File: config.mk
export PLATFORM = ihp-sg13g2
export DESIGN_NAME = pipeline_hazard_controller
export DESIGN_NICKNAME = d
export VERILOG_FILES = /design/src/rtl/hazard_pkg.sv /design/src/rtl/sat_counter.sv /design/src/rtl/pipeline_hazard_controller.sv
export SDC_FILE = /design/constraint.sdc
export NUM_CORES = 1
export LEC_CHECK = 0
export BUFFER_PORTS_ARGS = -buffer_cell sg13g2_buf_2
export CAP_MARGIN = 10
export CORE_ASPECT_RATIO = 0.6
export CORE_MARGIN = 24
export CORE_UTILIZATION = 45
export DETAILED_ROUTE_END_ITERATION = 10
export PLACE_DENSITY = 0.69
export SYNTH_ARGS = -nofsm -noshare
export SYNTH_HDL_FRONTEND = slang
export SYNTH_HIERARCHICAL = 1
export SYNTH_SLANG_ARGS = --single-unit
File: constraint.sdc
create_clock -name clk -period 2.05 [get_ports clk]
set_input_delay 0.205 -clock clk [delete_from_list [all_inputs] [get_ports clk]]
set_output_delay 0.205 -clock clk [all_outputs]
set_load 0.03 [all_outputs]
File: src/rtl/hazard_pkg.sv
// hazard_pkg: shared FSM state type and load-use bubble-count limits.
package hazard_pkg;
   typedef enum logic {IDLE, LOAD_STALL} state_e;
   localparam int STALL_MIN = 1;
   localparam int STALL_MAX = 15;
   function automatic int clamp_stalls(input int n);
      return n < STALL_MIN ? STALL_MIN : n > STALL_MAX ? STALL_MAX : n;
   endfunction
endpackage

File: src/rtl/sat_counter.sv
// sat_counter: saturating up-counter with synchronous clear taking priority over increment.
module sat_counter #(
   parameter int CNT_WIDTH = 32
) (
   input  logic                 clk,
   input  logic                 reset_n,
   input  logic                 inc,
   input  logic                 clr,
   output logic [CNT_WIDTH-1:0] count
);
   logic [CNT_WIDTH-1:0] count_q, count_d;
   always_comb count_d = clr ? '0 : (inc && count_q != '1) ? count_q + CNT_WIDTH'(1) : count_q;
   always_ff @(posedge clk or negedge reset_n)
      if (!reset_n) count_q <= '0;
      else count_q <= count_d;
   assign count = count_q;
endmodule

File: src/rtl/pipeline_hazard_controller.sv
// pipeline_hazard_controller: load-use stall, branch flush and memory-freeze control
// for a five-stage pipeline, with saturating stall/flush performance counters.
module pipeline_hazard_controller
   import hazard_pkg::*;
#(
   parameter int REG_ADDR_WIDTH        = 5,
   parameter int LOAD_USE_STALL_CYCLES = 1,
   parameter int CNT_WIDTH             = 32
) (
   input  logic                      clk,
   input  logic                      reset_n,
   input  logic                      ex_mem_read,
   input  logic [REG_ADDR_WIDTH-1:0] ex_rd,
   input  logic [REG_ADDR_WIDTH-1:0] id_rs1,
   input  logic [REG_ADDR_WIDTH-1:0] id_rs2,
   input  logic                      id_rs1_used,
   input  logic                      id_rs2_used,
   input  logic                      branch_taken_ex,
   input  logic                      mem_busy,
   input  logic                      clear_counters,
   output logic                      pc_write,
   output logic                      if_id_write,
   output logic                      id_ex_write,
   output logic                      ex_mem_write,
   output logic                      if_id_flush,
   output logic                      id_ex_bubble,
   output logic [CNT_WIDTH-1:0]      stall_cycles,
   output logic [CNT_WIDTH-1:0]      flush_count
);
   localparam int STALLS = clamp_stalls(LOAD_USE_STALL_CYCLES);
   localparam logic [3:0] REM_INIT = 4'(STALLS - 1);

   state_e     state_q, state_d;
   logic [3:0] rem_q, rem_d;
   logic       hazard, run, stall, flush;

   assign hazard = ex_mem_read && ex_rd != '0 &&
                   ((id_rs1_used && id_rs1 == ex_rd) || (id_rs2_used && id_rs2 == ex_rd));

   always_ff @(posedge clk or negedge reset_n)
      if (!reset_n) begin
         state_q <= IDLE;
         rem_q   <= '0;
      end else begin
         state_q <= state_d;
         rem_q   <= rem_d;
      end

   // The hazard cycle itself is the first bubble, so only STALLS-1 remain afterwards.
   always_comb begin
      state_d = state_q;
      rem_d   = rem_q;
      if (!mem_busy) begin
         if (state_q == LOAD_STALL) begin
            rem_d   = rem_q - 4'd1;
            state_d = rem_q == 4'd1 ? IDLE : LOAD_STALL;
         end else if (!branch_taken_ex && hazard && STALLS > 1) begin
            state_d = LOAD_STALL;
            rem_d   = REM_INIT;
         end
      end
   end

   // Reset gates every enable low immediately, independent of the clock.
   always_comb begin
      run          = reset_n && !mem_busy;
      stall        = run && (state_q == LOAD_STALL || (!branch_taken_ex && hazard));
      flush        = run && state_q == IDLE && branch_taken_ex;
      pc_write     = run && !stall;
      if_id_write  = run && !stall;
      id_ex_write  = run;
      ex_mem_write = run;
      if_id_flush  = flush;
      id_ex_bubble = stall || flush;
   end

   sat_counter #(.CNT_WIDTH(CNT_WIDTH)) u_stall_cnt (
      .clk     (clk),
      .reset_n (reset_n),
      .inc     (!pc_write),
      .clr     (clear_counters),
      .count   (stall_cycles)
   );

   sat_counter #(.CNT_WIDTH(CNT_WIDTH)) u_flush_cnt (
      .clk     (clk),
      .reset_n (reset_n),
      .inc     (if_id_flush),
      .clr     (clear_counters),
      .count   (flush_count)
   );
endmodule

==> results of run 1 <==
==> cell type report <==
type,count,area (sq um)
timing repair buffer,124,1070
clock inverter,11,59.9
fill,789,5900
inverter,18,98.0
sequential,69,3380
multi-input combinational,318,3330
clock buffer,17,749
==> worst register-to-register path: stages, from the launching register on <==
cell and delay, ns:
sg13g2_dfrbpq_1 0.18, sg13g2_nor2_1 0.11, sg13g2_and2_1 0.16, sg13g2_and4_1 0.21, sg13g2_nand4_1 0.30, sg13g2_buf_1 0.22, sg13g2_nor3_1 0.17, sg13g2_nand2b_1 0.09
sg13g2_a221oi_1 0.14
==> stage by stage <==
stage,hold slack (ns),instances
2_1_floorplan,0.261,425
3_3_place_gp,0.273,529
3_5_place_dp,0.277,529
4_1_cts,0.129,557
5_1_grt,0.139,557
6_report,0.148,557
==> flip-flops by register name (all words and copies together) (netlist names) <==
| signal | count |
|---|---|
| u_stall_cnt/count | 32 |
| rem_q | 4 |
| state_q | 1 |
| u_flush_cnt/count | 32 |
==> kinds of logic after synthesis <==
| family | after synthesis |
|---|---|
| compound gates | 59 |
| xor+xnor | 31 |
| buf+inv | 38 |
| flops | 69 |
| mux | 8 |
| simple gates | 220 |
==> how the worst max path moves through the flow <==
stage	slack (ns)	end	start
6_report	0.22	u_stall_cnt/count[25]	ex_rd[1]
3_5_place_dp	-0.00002	u_stall_cnt/count[25]	ex_rd[2]
2_1_floorplan	0.24	u_stall_cnt/count[24]	id_rs2[1]
4_1_cts	0.26	u_stall_cnt/count[25]	ex_rd[2]
5_1_grt	0.07	u_stall_cnt/count[25]	ex_rd[3]
3_3_place_gp	0.03	u_stall_cnt/count[25]	ex_rd[1]
==> power by group through the flow <==
stage,combinational (mW),clock [mW],sequential (mW)
6_report,0.173,1.66,1.93
5_1_grt,0.193,1.74,1.94
4_1_cts,0.176,1.68,1.93
3_5_place_dp,0.175,0,1.95
3_3_place_gp,0.170,0,1.95
2_1_floorplan,0.0900,0,1.95
==> metal layers <==
layer / routed length [microns] / track usage (%) / up-vias
Metal2: 7350 / 14.6 / 1662
Metal1: - / - / 1816
Metal4: 78 / 0.0571 / 0
Metal3: 8230 / 13.2 / 27
Metal5: 0 / 0 / -
==> placed cells by master, fill, tap and decap left out, drive strengths merged <==
master / count
a21o: 2
a21oi: 34
a221oi: 2
a22oi: 1
and2: 20
and3: 2
and4: 24
buf: 141
dfrbpq: 69
inv: 29
mux2: 8
nand2: 19
nand2b: 5
nand3: 20
nand4: 14
nor2: 44
nor2b: 15
nor3: 31
nor4: 15
o21ai: 20
or2: 3
or3: 5
or4: 3
xnor2: 21
xor2: 10
==> PnR_summary.wiki, run 1 <==
{| class="wikitable"
! Metric !! Value
|-
| Xor-xnor portion of the synthesized cell area || about 6.4%
|-
| Max-fanout violation count || 1
|-
| Main area contributors after synthesis || sg13g2_dfrbpq_1, sg13g2_and4_1, sg13g2_nor2_1
|-
| GRT Resource Usage Total || 6.96%
|-
| Average routed wire per standard cell || around 28 microns
|-
| Detailed router's first-iteration violation count || roughly 270
|-
| Run status || finished with violations
|-
| Endpoint, Worst Hold || rem_q[1]
|-
| ANT nets after route || 0
|-
| Area of the core || about 15,000 sq um
|-
| Total vias in the final route || around 3,500
|-
| Total Wirelength || around 16 mm
|-
| Post-layout worst setup margin || between 0.2 and 0.25 ns
|-
| Type of origin of the critical path || primary input
|-
| Startpoint of the most critical register-to-register path || state_q
|-
| Resize count post-CTS || 0
|-
| # rows || 24
|-
| Register bit count reported by yosys || 69
|-
| Post-synthesis sequential area ratio || around 48%
|-
| Cell count after synthesis || roughly 430
|-
| TritonCTS Sinks || 69
|-
| Library cell with the highest instance count after synthesis || sg13g2_dfrbpq_1
|-
| Number of H-tree branching levels || 4
|-
| Hold Path Stages || 3
|-
| Number of pins exceeding their max-slew limit in the final report || 0
|-
| Share of the synthesized area in the top cell type || 48.2%
|-
| Number of buffers inserted by port buffering || about 90
|-
| Internal Pwr Total || between 3 and 4 mW
|-
| Setup crit end kind || flip-flop
|-
| Average cell area after synthesis || 16.5 sq um
|-
| Complex-gate fraction of the synthesized area || 7.92%
|-
| Most frequent cell on the critical path || sg13g2_buf_2
|-
| Number of buffers between clock root and the deepest sink || 2
|-
| Switching power as a share of total power || 16.2%
|-
| Leak || approximately 420 nW
|-
| Setup-violating endpoint count in the final report || 0
|-
| Crit path kind || in -> reg
|-
| Number of antenna violations at the first check in global routing || 0
|-
| Diode count || 0
|-
| Vertical extent of the die || 145 microns
|-
| Post-CTS setup buffers || 0
|-
| Peak supply drop || ~8400 uV
|-
| Worst Setup Slack post-DPL || -0.0000164 ns
|-
| Chip width || between 200 and 250 microns
|-
| Actual transition at the worst max-transition pin || 0.372 ns
|-
| Clk pwr share || 44.0%
|-
| Hold violation total from the final report || 0
|-
| Syn Nets || around 450
|-
| Delay-heaviest family, CP || simple AND/OR/NAND/NOR gates
|-
| Largest net degree at the start of global routing || 17
|-
| Reg-to-reg endpoint || u_flush_cnt/count[30]
|-
| Cell type of the slowest stage on the worst timing path || sg13g2_nor4_1
|-
| Clock transition time at the flip-flop clock pins of the worst setup and hold paths || 0.03 ns
|-
| Post-synthesis simple-gate area fraction || a little under a third
|-
| Critical Path RT || 2.22 ns
|-
| Depth of the worst register-to-register path || 8
|-
| Number of global-route vias before repair || approximately 3,700
|-
| Number of cells on the critical path || 13
|-
| Top cells by count, synth || sg13g2_dfrbpq_1, sg13g2_nor2_1, sg13g2_a21oi_1
|-
| Max Fanout on Critical Path || 6
|-
| Power density over the cells || 433 nW/um^2
|-
| Share of synthesized area spent on multiplexers || between 2 and 2.5%
|-
| Residual DRC || 0
|-
| Sum of overflow across all layers after global routing || 0
|-
| Data arrival time at the worst-slack endpoint || 2.00 ns
|-
| Number of buffers created by CTS || 17
|-
| Area leader, netlist || sg13g2_dfrbpq_1
|-
| Final RePlAce weighted congestion || between 0.5 and 0.6
|-
| Part of the total power dissipated in combinational logic || ~4.6%
|-
| Main combinational cell family by area after synthesis || simple AND/OR/NAND/NOR gates
|-
| Flop2flop setup slack || 0.33 ns
|-
| Post-synth top flop || sg13g2_dfrbpq_1
|-
| Number of top-level pins || between 90 and 100
|-
| Root buffer selected by CTS || sg13g2_buf_8
|-
| Max-Slew Margin vs Limit || 85.1%
|-
| Share of power burned in registers || 51.4%
|-
| Fin area || 8690 sq um
|-
| Final total negative setup slack || 0 ns
|-
| List of cells traversed by the critical path || buf_2 > xor2_1 > nor4_2 > a22oi_1 > or3_1 > nand2_1 > and4_1 > nand4_1 > buf_2 > buf_1 > nor4_1 > xnor2_1 > nor2_1
|-
| Warnings from Yosys || 5
|-
| Switching power total || just over 0.6 mW
|-
| Full die area || a little over 30,000 sq um
|-
| Wire length of the first global-routing pass || between 20 and 25 mm
|-
| Post-DP HPWL || between 10 and 15 mm
|-
| Final period util || 89.2%
|-
| Syn-to-layout area delta || 23.9%
|-
| Hold path startpoint || mem_busy
|-
| Violations in the final reports || fanout limit
|-
| Slowest cell delay on critical path || about 0.27 ns
|-
| CTS tree || done
|-
| Clock Latency Late Sink || roughly 0.29 ns
|-
| Fraction of layout cells with a size suffix above 1 || a little over a fifth
|-
| Post-synth cell types || 30
|-
| Number of max-cap violations || 0
|-
| Setup repair after global routing missed its margin || false
|-
| Cell area after technology mapping || roughly 7000 sq um
|-
| Length of the first detailed-routing pass in iterations || 4
|-
| Final core utilization || 59.6%
|-
| Net count reported at finish || 571
|-
| Post-placement cell area || 7880 sq um
|-
| Initial core utilization || 48.1%
|-
| Overall Power || between 3 and 4 mW
|-
| Critical path buffers and inverters || 3
|-
| # hold bufs at CTS || 0
|-
| Worst min-delay path class || in -> reg
|-
| Number of tap cells inserted || 0
|-
| Per-cell via count in the routed design || between 6 and 7
|-
| Peak Freq || ~550 MHz
|-
| Clk_skew || approximately 0.0097 ns
|-
| Post-layout min period || ~1.8 ns
|}
Power figures use the tool's default switching activity.
==> inputs of run 2 (changes only) <==
Settings changed: BUFFER_PORTS_ARGS -buffer_cell sg13g2_buf_2 to not set, CORE_ASPECT_RATIO 0.6 to not set, DONT_BUFFER_PORTS set to 1, PLACE_DENSITY 0.69 to not set.
==> run 2 against run 1 <==
Compared with the run above:
- the flow finishes with violations (hold timing, fanout limit)
- sequential power barely moved
- first-iteration DRC count shrank 32%
- design area is 14% lower
- non-clock buffer count down 103
- via count is 8.9% lower
- clock skew decreased by 0.0027 ns
- die area down 1.3%
- critical path type is now reg -> reg
- critical endpoint is now u_flush_cnt/count[24]
==> PnR_summary.wiki, run 2 (synthesis results as in run 1) <==
{| class="wikitable"
! Metric !! Value
|-
| Number of global-route vias before repair || roughly 3,000
|-
| Flop2flop setup slack || ~0.39 ns
|-
| Run status || finished with violations
|-
| Setup repair after global routing missed its margin || false
|-
| Wire length of the first global-routing pass || ~22 mm
|-
| Post-CTS setup buffers || 0
|-
| Slowest cell delay on critical path || between 0.2 and 0.3 ns
|-
| Setup crit end kind || flip-flop
|-
| Average routed wire per standard cell || 31.4 microns
|-
| Post-layout worst setup margin || approximately 0.39 ns
|-
| Resize count post-CTS || 0
|-
| Most frequent cell on the critical path || sg13g2_and4_1
|-
| Clock transition time at the flip-flop clock pins of the worst setup and hold paths || ~0.030 ns
|-
| Max-Slew Margin vs Limit || roughly 84%
|-
| Delay-heaviest family, CP || simple AND/OR/NAND/NOR gates
|-
| ANT nets after route || 0
|-
| Final total negative setup slack || 0 ns
|-
| Diode count || 0
|-
| Clock Latency Late Sink || around 0.34 ns
|-
| Final RePlAce weighted congestion || approximately 0.5
|-
| Setup-violating endpoint count in the final report || 0
|-
| Worst min-delay path class || in -> async
|-
| GRT Resource Usage Total || roughly 6.3%
|-
| Length of the first detailed-routing pass in iterations || 4
|-
| Share of power burned in registers || roughly 63%
|-
| Vertical extent of the die || about 170 microns
|-
| Number of top-level pins || 93
|-
| Cell type of the slowest stage on the worst timing path || sg13g2_nand4_1
|-
| Root buffer selected by CTS || sg13g2_buf_4
|-
| Number of max-cap violations || 0
|-
| Peak supply drop || 5330 uV
|-
| Post-DP HPWL || between 10 and 15 mm
|-
| Critical path buffers and inverters || 0
|-
| Hold violation total from the final report || 65
|-
| Reg-to-reg endpoint || u_flush_cnt/count[24]
|-
| # hold bufs at CTS || 2
|-
| TritonCTS Sinks || 69
|-
| Largest net degree at the start of global routing || 69
|-
| Worst hold margin || -0.0215 ns
|-
| Actual transition at the worst max-transition pin || between 0.3 and 0.4 ns
|-
| Initial core utilization || approximately 46%
|-
| Final period util || about four fifths
|-
| Full die area || ~30,000 sq um
|-
| Top library cells by usage in the layout, fill and taps aside || sg13g2_dfrbpq_1, sg13g2_nor2_1, sg13g2_a21oi_1
|-
| Internal Pwr Total || 2.55 mW
|-
| Syn-to-layout area delta || 6.42%
|-
| # rows || 32
|-
| Max Fanout on Critical Path || 5
|-
| Post-layout min period || about 1.7 ns
|-
| Area of the core || 15,100 sq um
|-
| Number of tap cells inserted || 0
|-
| Number of H-tree branching levels || 4
|-
| Final core utilization || 49.4%
|-
| Sum of overflow across all layers after global routing || 0
|-
| Residual DRC || 0
|-
| Type of origin of the critical path || flip-flop
|-
| List of cells traversed by the critical path || nor2_1 > and2_1 > and4_1 > nand4_1 > nor3_2 > and4_1 > mux2_1
|-
| Total Wirelength || 14.3 mm
|-
| Critical Path RT || between 2 and 2.5 ns
|-
| Net count reported at finish || about 470
|-
| Most frequent standard cell in the layout excluding fill and tap cells || sg13g2_dfrbpq_1
|-
| Clk_skew || 0.00704 ns
|-
| Part of the total power dissipated in combinational logic || around 3.6%
|-
| Number of antenna violations at the first check in global routing || 0
|-
| Crit path kind || reg -> reg
|-
| Leak || about 510 nW
|-
| Data arrival time at the worst-slack endpoint || 1.88 ns
|-
| Startpoint of the most critical register-to-register path || state_q
|-
| CTS tree || done
|-
| Per-cell via count in the routed design || around 7
|-
| Switching power as a share of total power || between 10% and 20%
|-
| Switching power total || 0.504 mW
|-
| Number of buffers between clock root and the deepest sink || 2
|-
| Number of pins exceeding their max-slew limit in the final report || 0
|-
| Fraction of layout cells with a size suffix above 1 || a little over 6%
|-
| Clk pwr share || approximately 33%
|-
| Number of buffers created by CTS || 17
|-
| Peak Freq || 603 MHz
|-
| Violations in the final reports || hold timing, fanout limit
|-
| Chip width || 173 microns
|-
| Power density over the cells || 410 nW/um^2
|-
| Max-fanout violation count || 1
|-
| Worst Setup Slack post-DPL || ~0.10 ns
|-
| Depth of the worst register-to-register path || 7
|-
| Total vias in the final route || roughly 3,200
|-
| Detailed router's first-iteration violation count || 181
|-
| Number of buffers inserted by port buffering || 0
|}
[run 2: final cells by class]
type                            count  area (sq um)
Fill cell                         868          7630
Sequential cell                    69          3380
Multi-Input combinational cell    318          3330
Clock buffer                       17           392
Timing Repair Buffer               21           198
Inverter                           18          98.0
Clock inverter                     11          59.9
[run 2: stage by stage]
step | instance area [sq um] | power [mW] | std cells
after detailed placement | 6880 | 2.05 | 414
final | 7460 | 3.06 | 454
after floorplan | 7010 | 2.04 | 425
after CTS | 7360 | 3.07 | 444
after global placement | 6880 | 2.05 | 414
after global routing | 7460 | 3.15 | 454
[run 2: power by group through the flow]
stage / Combinational (mW) / Sequential [mW] / Clock, mW
CTS: 0.103 / 1.94 / 1.02
global route: 0.125 / 1.94 / 1.08
finish: 0.110 / 1.94 / 1.01
detailed placement: 0.0928 / 1.96 / 0
floorplan: 0.0900 / 1.95 / 0
global placement: 0.0892 / 1.96 / 0
[run 2: worst max-delay path by stage]
stage | start | to | slack (ns) | cells after the start
after floorplan | id_rs2[1] | u_stall_cnt/count[24] | 0.24 | 11
after global placement | id_rs2[1] | u_stall_cnt/count[24] | 0.12 | 11
after detailed placement | id_rs2[1] | u_stall_cnt/count[24] | 0.10 | 11
after CTS | state_q | u_flush_cnt/count[19] | 0.36 | 8
after global routing | state_q | u_flush_cnt/count[18] | 0.21 | 8
final | state_q | u_flush_cnt/count[24] | 0.39 | 7
[run 2: per-layer routing]
metal / wire length, microns / GRT usage, % / vias up
Metal1: - / - / 1617
Metal5: 2 / 0 / -
Metal4: 303 / 0.0292 / 2
Metal2: 7720 / 16.2 / 1501
Metal3: 6250 / 9.69 / 73
==> inputs of run 3 (changes only) <==
Settings changed: ABC_AREA set to 1.
Clock period 2.05 ns to 1.4 ns, I/O delays scaled along.
==> run 3 against run 2 <==
Compared with the run above:
- the flow finishes with violations (hold timing, fanout limit, setup timing)
- core utilization up 16 points
- first-iteration DRC count rose by 14%
- clock skew down 0.0030 ns
- final cell count up 83%
- combinational power rose to 5.1 times the previous value
- total power rose by 61%
- largest power group unchanged
- highest routed layer is now Metal4
==> PnR_summary.wiki, run 3 <==
{| class="wikitable"
! Metric !! Value
|-
| Run status || finished with violations
|-
| Violations in the final reports || hold timing, fanout limit, setup timing
|-
| Number of buffers inserted by port buffering || 0
|-
| Number of H-tree branching levels || 4
|-
| Number of antenna violations at the first check in global routing || 0
|-
| Number of pins exceeding their max-slew limit in the final report || 0
|-
| Worst hold margin || -0.126 ns
|-
| Most frequent standard cell in the layout excluding fill and tap cells || sg13g2_buf_1
|-
| Initial core utilization || 47.3%
|-
| Crit path kind || reg -> reg
|-
| Max-fanout violation count || 1
|-
| Sum of overflow across all layers after global routing || 0
|-
| Data arrival time at the worst-slack endpoint || 2.98 ns
|-
| Post-layout min period || roughly 2.8 ns
|-
| Leak || roughly 420 nW
|-
| Routed wl Metal4 || slightly above 800 microns
|-
| Warnings from Yosys || 5
|-
| Post-synth cell types || 24
|-
| Peak Freq || about 360 MHz
|-
| GRT Resource Usage Total || 7.97%
|-
| Setup crit end kind || flip-flop
|-
| Depth of the worst register-to-register path || 20
|-
| # rows || 33
|-
| Per-cell via count in the routed design || between 5 and 6
|-
| Area of the core || approximately 16,000 sq um
|-
| Detail Route Metal3 WL || 8.38 mm
|-
| Wire length of the first global-routing pass || ~29 mm
|-
| Diode count || 0
|-
| Main area contributors after synthesis || sg13g2_dfrbpq_1, sg13g2_nand2_1, sg13g2_nand3_1
|-
| Top cells by count, synth || sg13g2_nand2_1, sg13g2_nor2_1, sg13g2_dfrbpq_1, sg13g2_nand3_1, sg13g2_inv_1
|-
| Endpoint, Worst Hold || u_flush_cnt/count[31]
|-
| Clock transition time at the flip-flop clock pins of the worst setup and hold paths || around 0.030 ns
|-
| Actual transition at the worst max-transition pin || 0.300 ns
|-
| Worst min-delay path class || in -> reg
|-
| Flop2flop setup slack || -1.36 ns
|-
| Share of the synthesized area in the top cell type || a little over two fifths
|-
| Root buffer selected by CTS || sg13g2_buf_4
|-
| CTS tree || done
|-
| DRT Metal2 WL || ~11 mm
|-
| ANT nets after route || 0
|-
| Chip width || ~180 microns
|-
| Peak supply drop || between 5000 and 6000 uV
|-
| Hold violation total from the final report || 44
|-
| Detailed router's first-iteration violation count || between 200 and 250
|-
| Power density over the cells || ~460 nW/um^2
|-
| Hold Path Stages || 1
|-
| Number of max-cap violations || 0
|-
| Cell area after technology mapping || 7700 sq um
|-
| Number of tap cells inserted || 0
|-
| Total Wirelength || a little under 20 mm
|-
| Hold path startpoint || clear_counters
|-
| Number of buffers between clock root and the deepest sink || 2
|-
| Reg-to-reg endpoint || u_flush_cnt/count[30]
|-
| Syn-to-layout area delta || 38.8%
|-
| Fraction of layout cells with a size suffix above 1 || between 20% and 30%
|-
| Critical Path RT || 1.62 ns
|-
| Placed insts || 710
|-
| Register bit count reported by yosys || 69
|-
| Area leader, netlist || sg13g2_dfrbpq_1
|-
| Count of non-filler cells in the finished layout || between 800 and 900
|-
| Syn Nets || a little over 600
|-
| Average cell area after synthesis || between 10 and 15 sq um
|-
| Net count reported at finish || approximately 840
|-
| Clock Latency Late Sink || about 0.34 ns
|-
| Library cell with the highest instance count after synthesis || sg13g2_nand2_1
|-
| Cell count after synthesis || just under 600
|-
| Vertical extent of the die || between 150 and 200 microns
|-
| Fillers || 825
|-
| Post-layout worst setup margin || -1.36 ns
|-
| Max-Slew Margin vs Limit || between 80% and 90%
|-
| Setup repair after global routing missed its margin || true
|-
| Average routed wire per standard cell || ~24 microns
|-
| Final period util || 197%
|-
| Full die area || roughly 32,000 sq um
|-
| Post-synthesis sequential area ratio || a little over two fifths
|-
| Top library cells by usage in the layout, fill and taps aside || sg13g2_buf_1, sg13g2_nand2_2, sg13g2_nor2_1
|-
| TritonCTS Sinks || 69
|-
| Number of buffers created by CTS || 17
|-
| Largest net degree at the start of global routing || 57
|-
| Post-synth top flop || sg13g2_dfrbpq_1
|-
| Max Fanout on Critical Path || 6
|-
| Startpoint of the most critical register-to-register path || u_flush_cnt/count[0]
|-
| Setup-violating endpoint count in the final report || 64
|-
| Length of the first detailed-routing pass in iterations || 4
|-
| Post-DP HPWL || approximately 13 mm
|-
| Number of global-route vias before repair || approximately 4,400
|-
| Type of origin of the critical path || flip-flop
|-
| Number of top-level pins || between 90 and 100
|-
| Final RePlAce weighted congestion || around 0.5
|-
| Clk_skew || roughly 0.004 ns
|-
| Total vias in the final route || around 4,800
|-
| Residual DRC || 0
|}
[run 3: cell types whose count changed in the layout (fill, tap and decap cells not counted), moves of 24 or more]
cell and change:
sg13g2_and4_1 -24, sg13g2_inv_1 +41, sg13g2_nor2_1 +28, sg13g2_nor3_1 +25, sg13g2_nand2_2 +91, sg13g2_nand2_1 +49
sg13g2_a21oi_1 -26, sg13g2_buf_1 +184, sg13g2_nand3_1 +49
[run 3: cells by family after synthesis]
logic type / count (synthesis) / share of synthesized area [%]
buffers and inverters: 96 / 8.30
DFF: 69 / 43.9
AOI/OAI and AO/OA: 10 / 1.18
and+or+nand+nor: 399 / 44.0
xor gates and xnor gates: 14 / 2.64
[run 3: worst max-delay path by stage]
stage               slack, ns                 start  cells past startpoint                     to
floorplan               -1.26  u_flush_cnt/count[1]                     19  u_flush_cnt/count[30]
global placement        -1.14  u_flush_cnt/count[2]                     17  u_flush_cnt/count[26]
detailed placement      -1.18  u_flush_cnt/count[1]                     17   u_flush_cnt/count[1]
CTS                     -1.15  u_flush_cnt/count[1]                     18   u_flush_cnt/count[1]
global route            -1.55  u_flush_cnt/count[0]                     20  u_flush_cnt/count[30]
finish                  -1.36  u_flush_cnt/count[0]                     20  u_flush_cnt/count[30]
[run 3: per-stage QoR]
| step | utilization [%] | total power, mW | worst slack, ns | setup TNS [ns] | cell area, sq um |
|---|---|---|---|---|---|
| floorplan | - | 3.12 | -1.26 | -78.73 | 7710 |
| global route | 65.6 | 5.07 | -1.55 | -93.76 | 10700 |
| detailed placement | 53.4 | 3.23 | -1.18 | -68.93 | 8690 |
| global placement | 53.4 | 3.22 | -1.14 | -64.06 | 8690 |
| finish | 65.6 | 4.91 | -1.36 | -80.50 | 10700 |
| CTS | 62.3 | 4.85 | -1.15 | -80.23 | 10100 |
[run 3: cell type report]
type / count / area, sq um / area share [%]
Inverter: 68 / 397 / 3.72
Clock inverter: 11 / 59.9 / 0.561
Clock buffer: 21 / 421 / 3.94
Timing Repair Buffer: 240 / 2410 / 22.6
Sequential cell: 69 / 3390 / 31.8
Multi-Input combinational cell: 423 / 4000 / 37.4
[run 3: what timing repair did]
| action | in CTS | in global routing |
|---|---|---|
| endpoints found under the hold margin | 108 | 35 |
| endpoints found under the setup margin | 64 | 64 |
| gates resized for setup | 65 | 61 |
| pin swaps | 2 | 18 |
| hold buffers | 12 | 1 |
| setup buffers | 60 | 14 |
[run 3: worst max-delay path, stage by stage, from the launching register on]
cell             delay, ns
sg13g2_dfrbpq_2       0.19
sg13g2_nand2_2        0.06
sg13g2_nor3_2         0.11
sg13g2_nand4_1        0.19
sg13g2_nor3_2         0.13
sg13g2_buf_1          0.10
sg13g2_nand4_1        0.14
sg13g2_nor3_2         0.12
sg13g2_nand4_1        0.21
sg13g2_nor3_2         0.17
sg13g2_nand4_1        0.20
sg13g2_nor3_2         0.13
sg13g2_nand3_1        0.15
sg13g2_nor3_2         0.14
sg13g2_nand3_1        0.15
sg13g2_nand2_2        0.10
sg13g2_nand2_2        0.07
sg13g2_buf_8          0.11
sg13g2_buf_16         0.08
sg13g2_nand2_2        0.04
sg13g2_nand2_2        0.05
[run 3: layer usage]
metal   part of all wire [%]  GRT usage [%]
Metal2                    54           20.6
Metal3                    42           12.1
Metal4                   4.1          0.228
Metal5                     0              0
[run 3: power by group]
group          total [mW]  switching, mW  internal (mW)
clock                1.52          0.603          0.917
sequential           2.83         0.0356           2.79
combinational       0.563          0.301          0.262
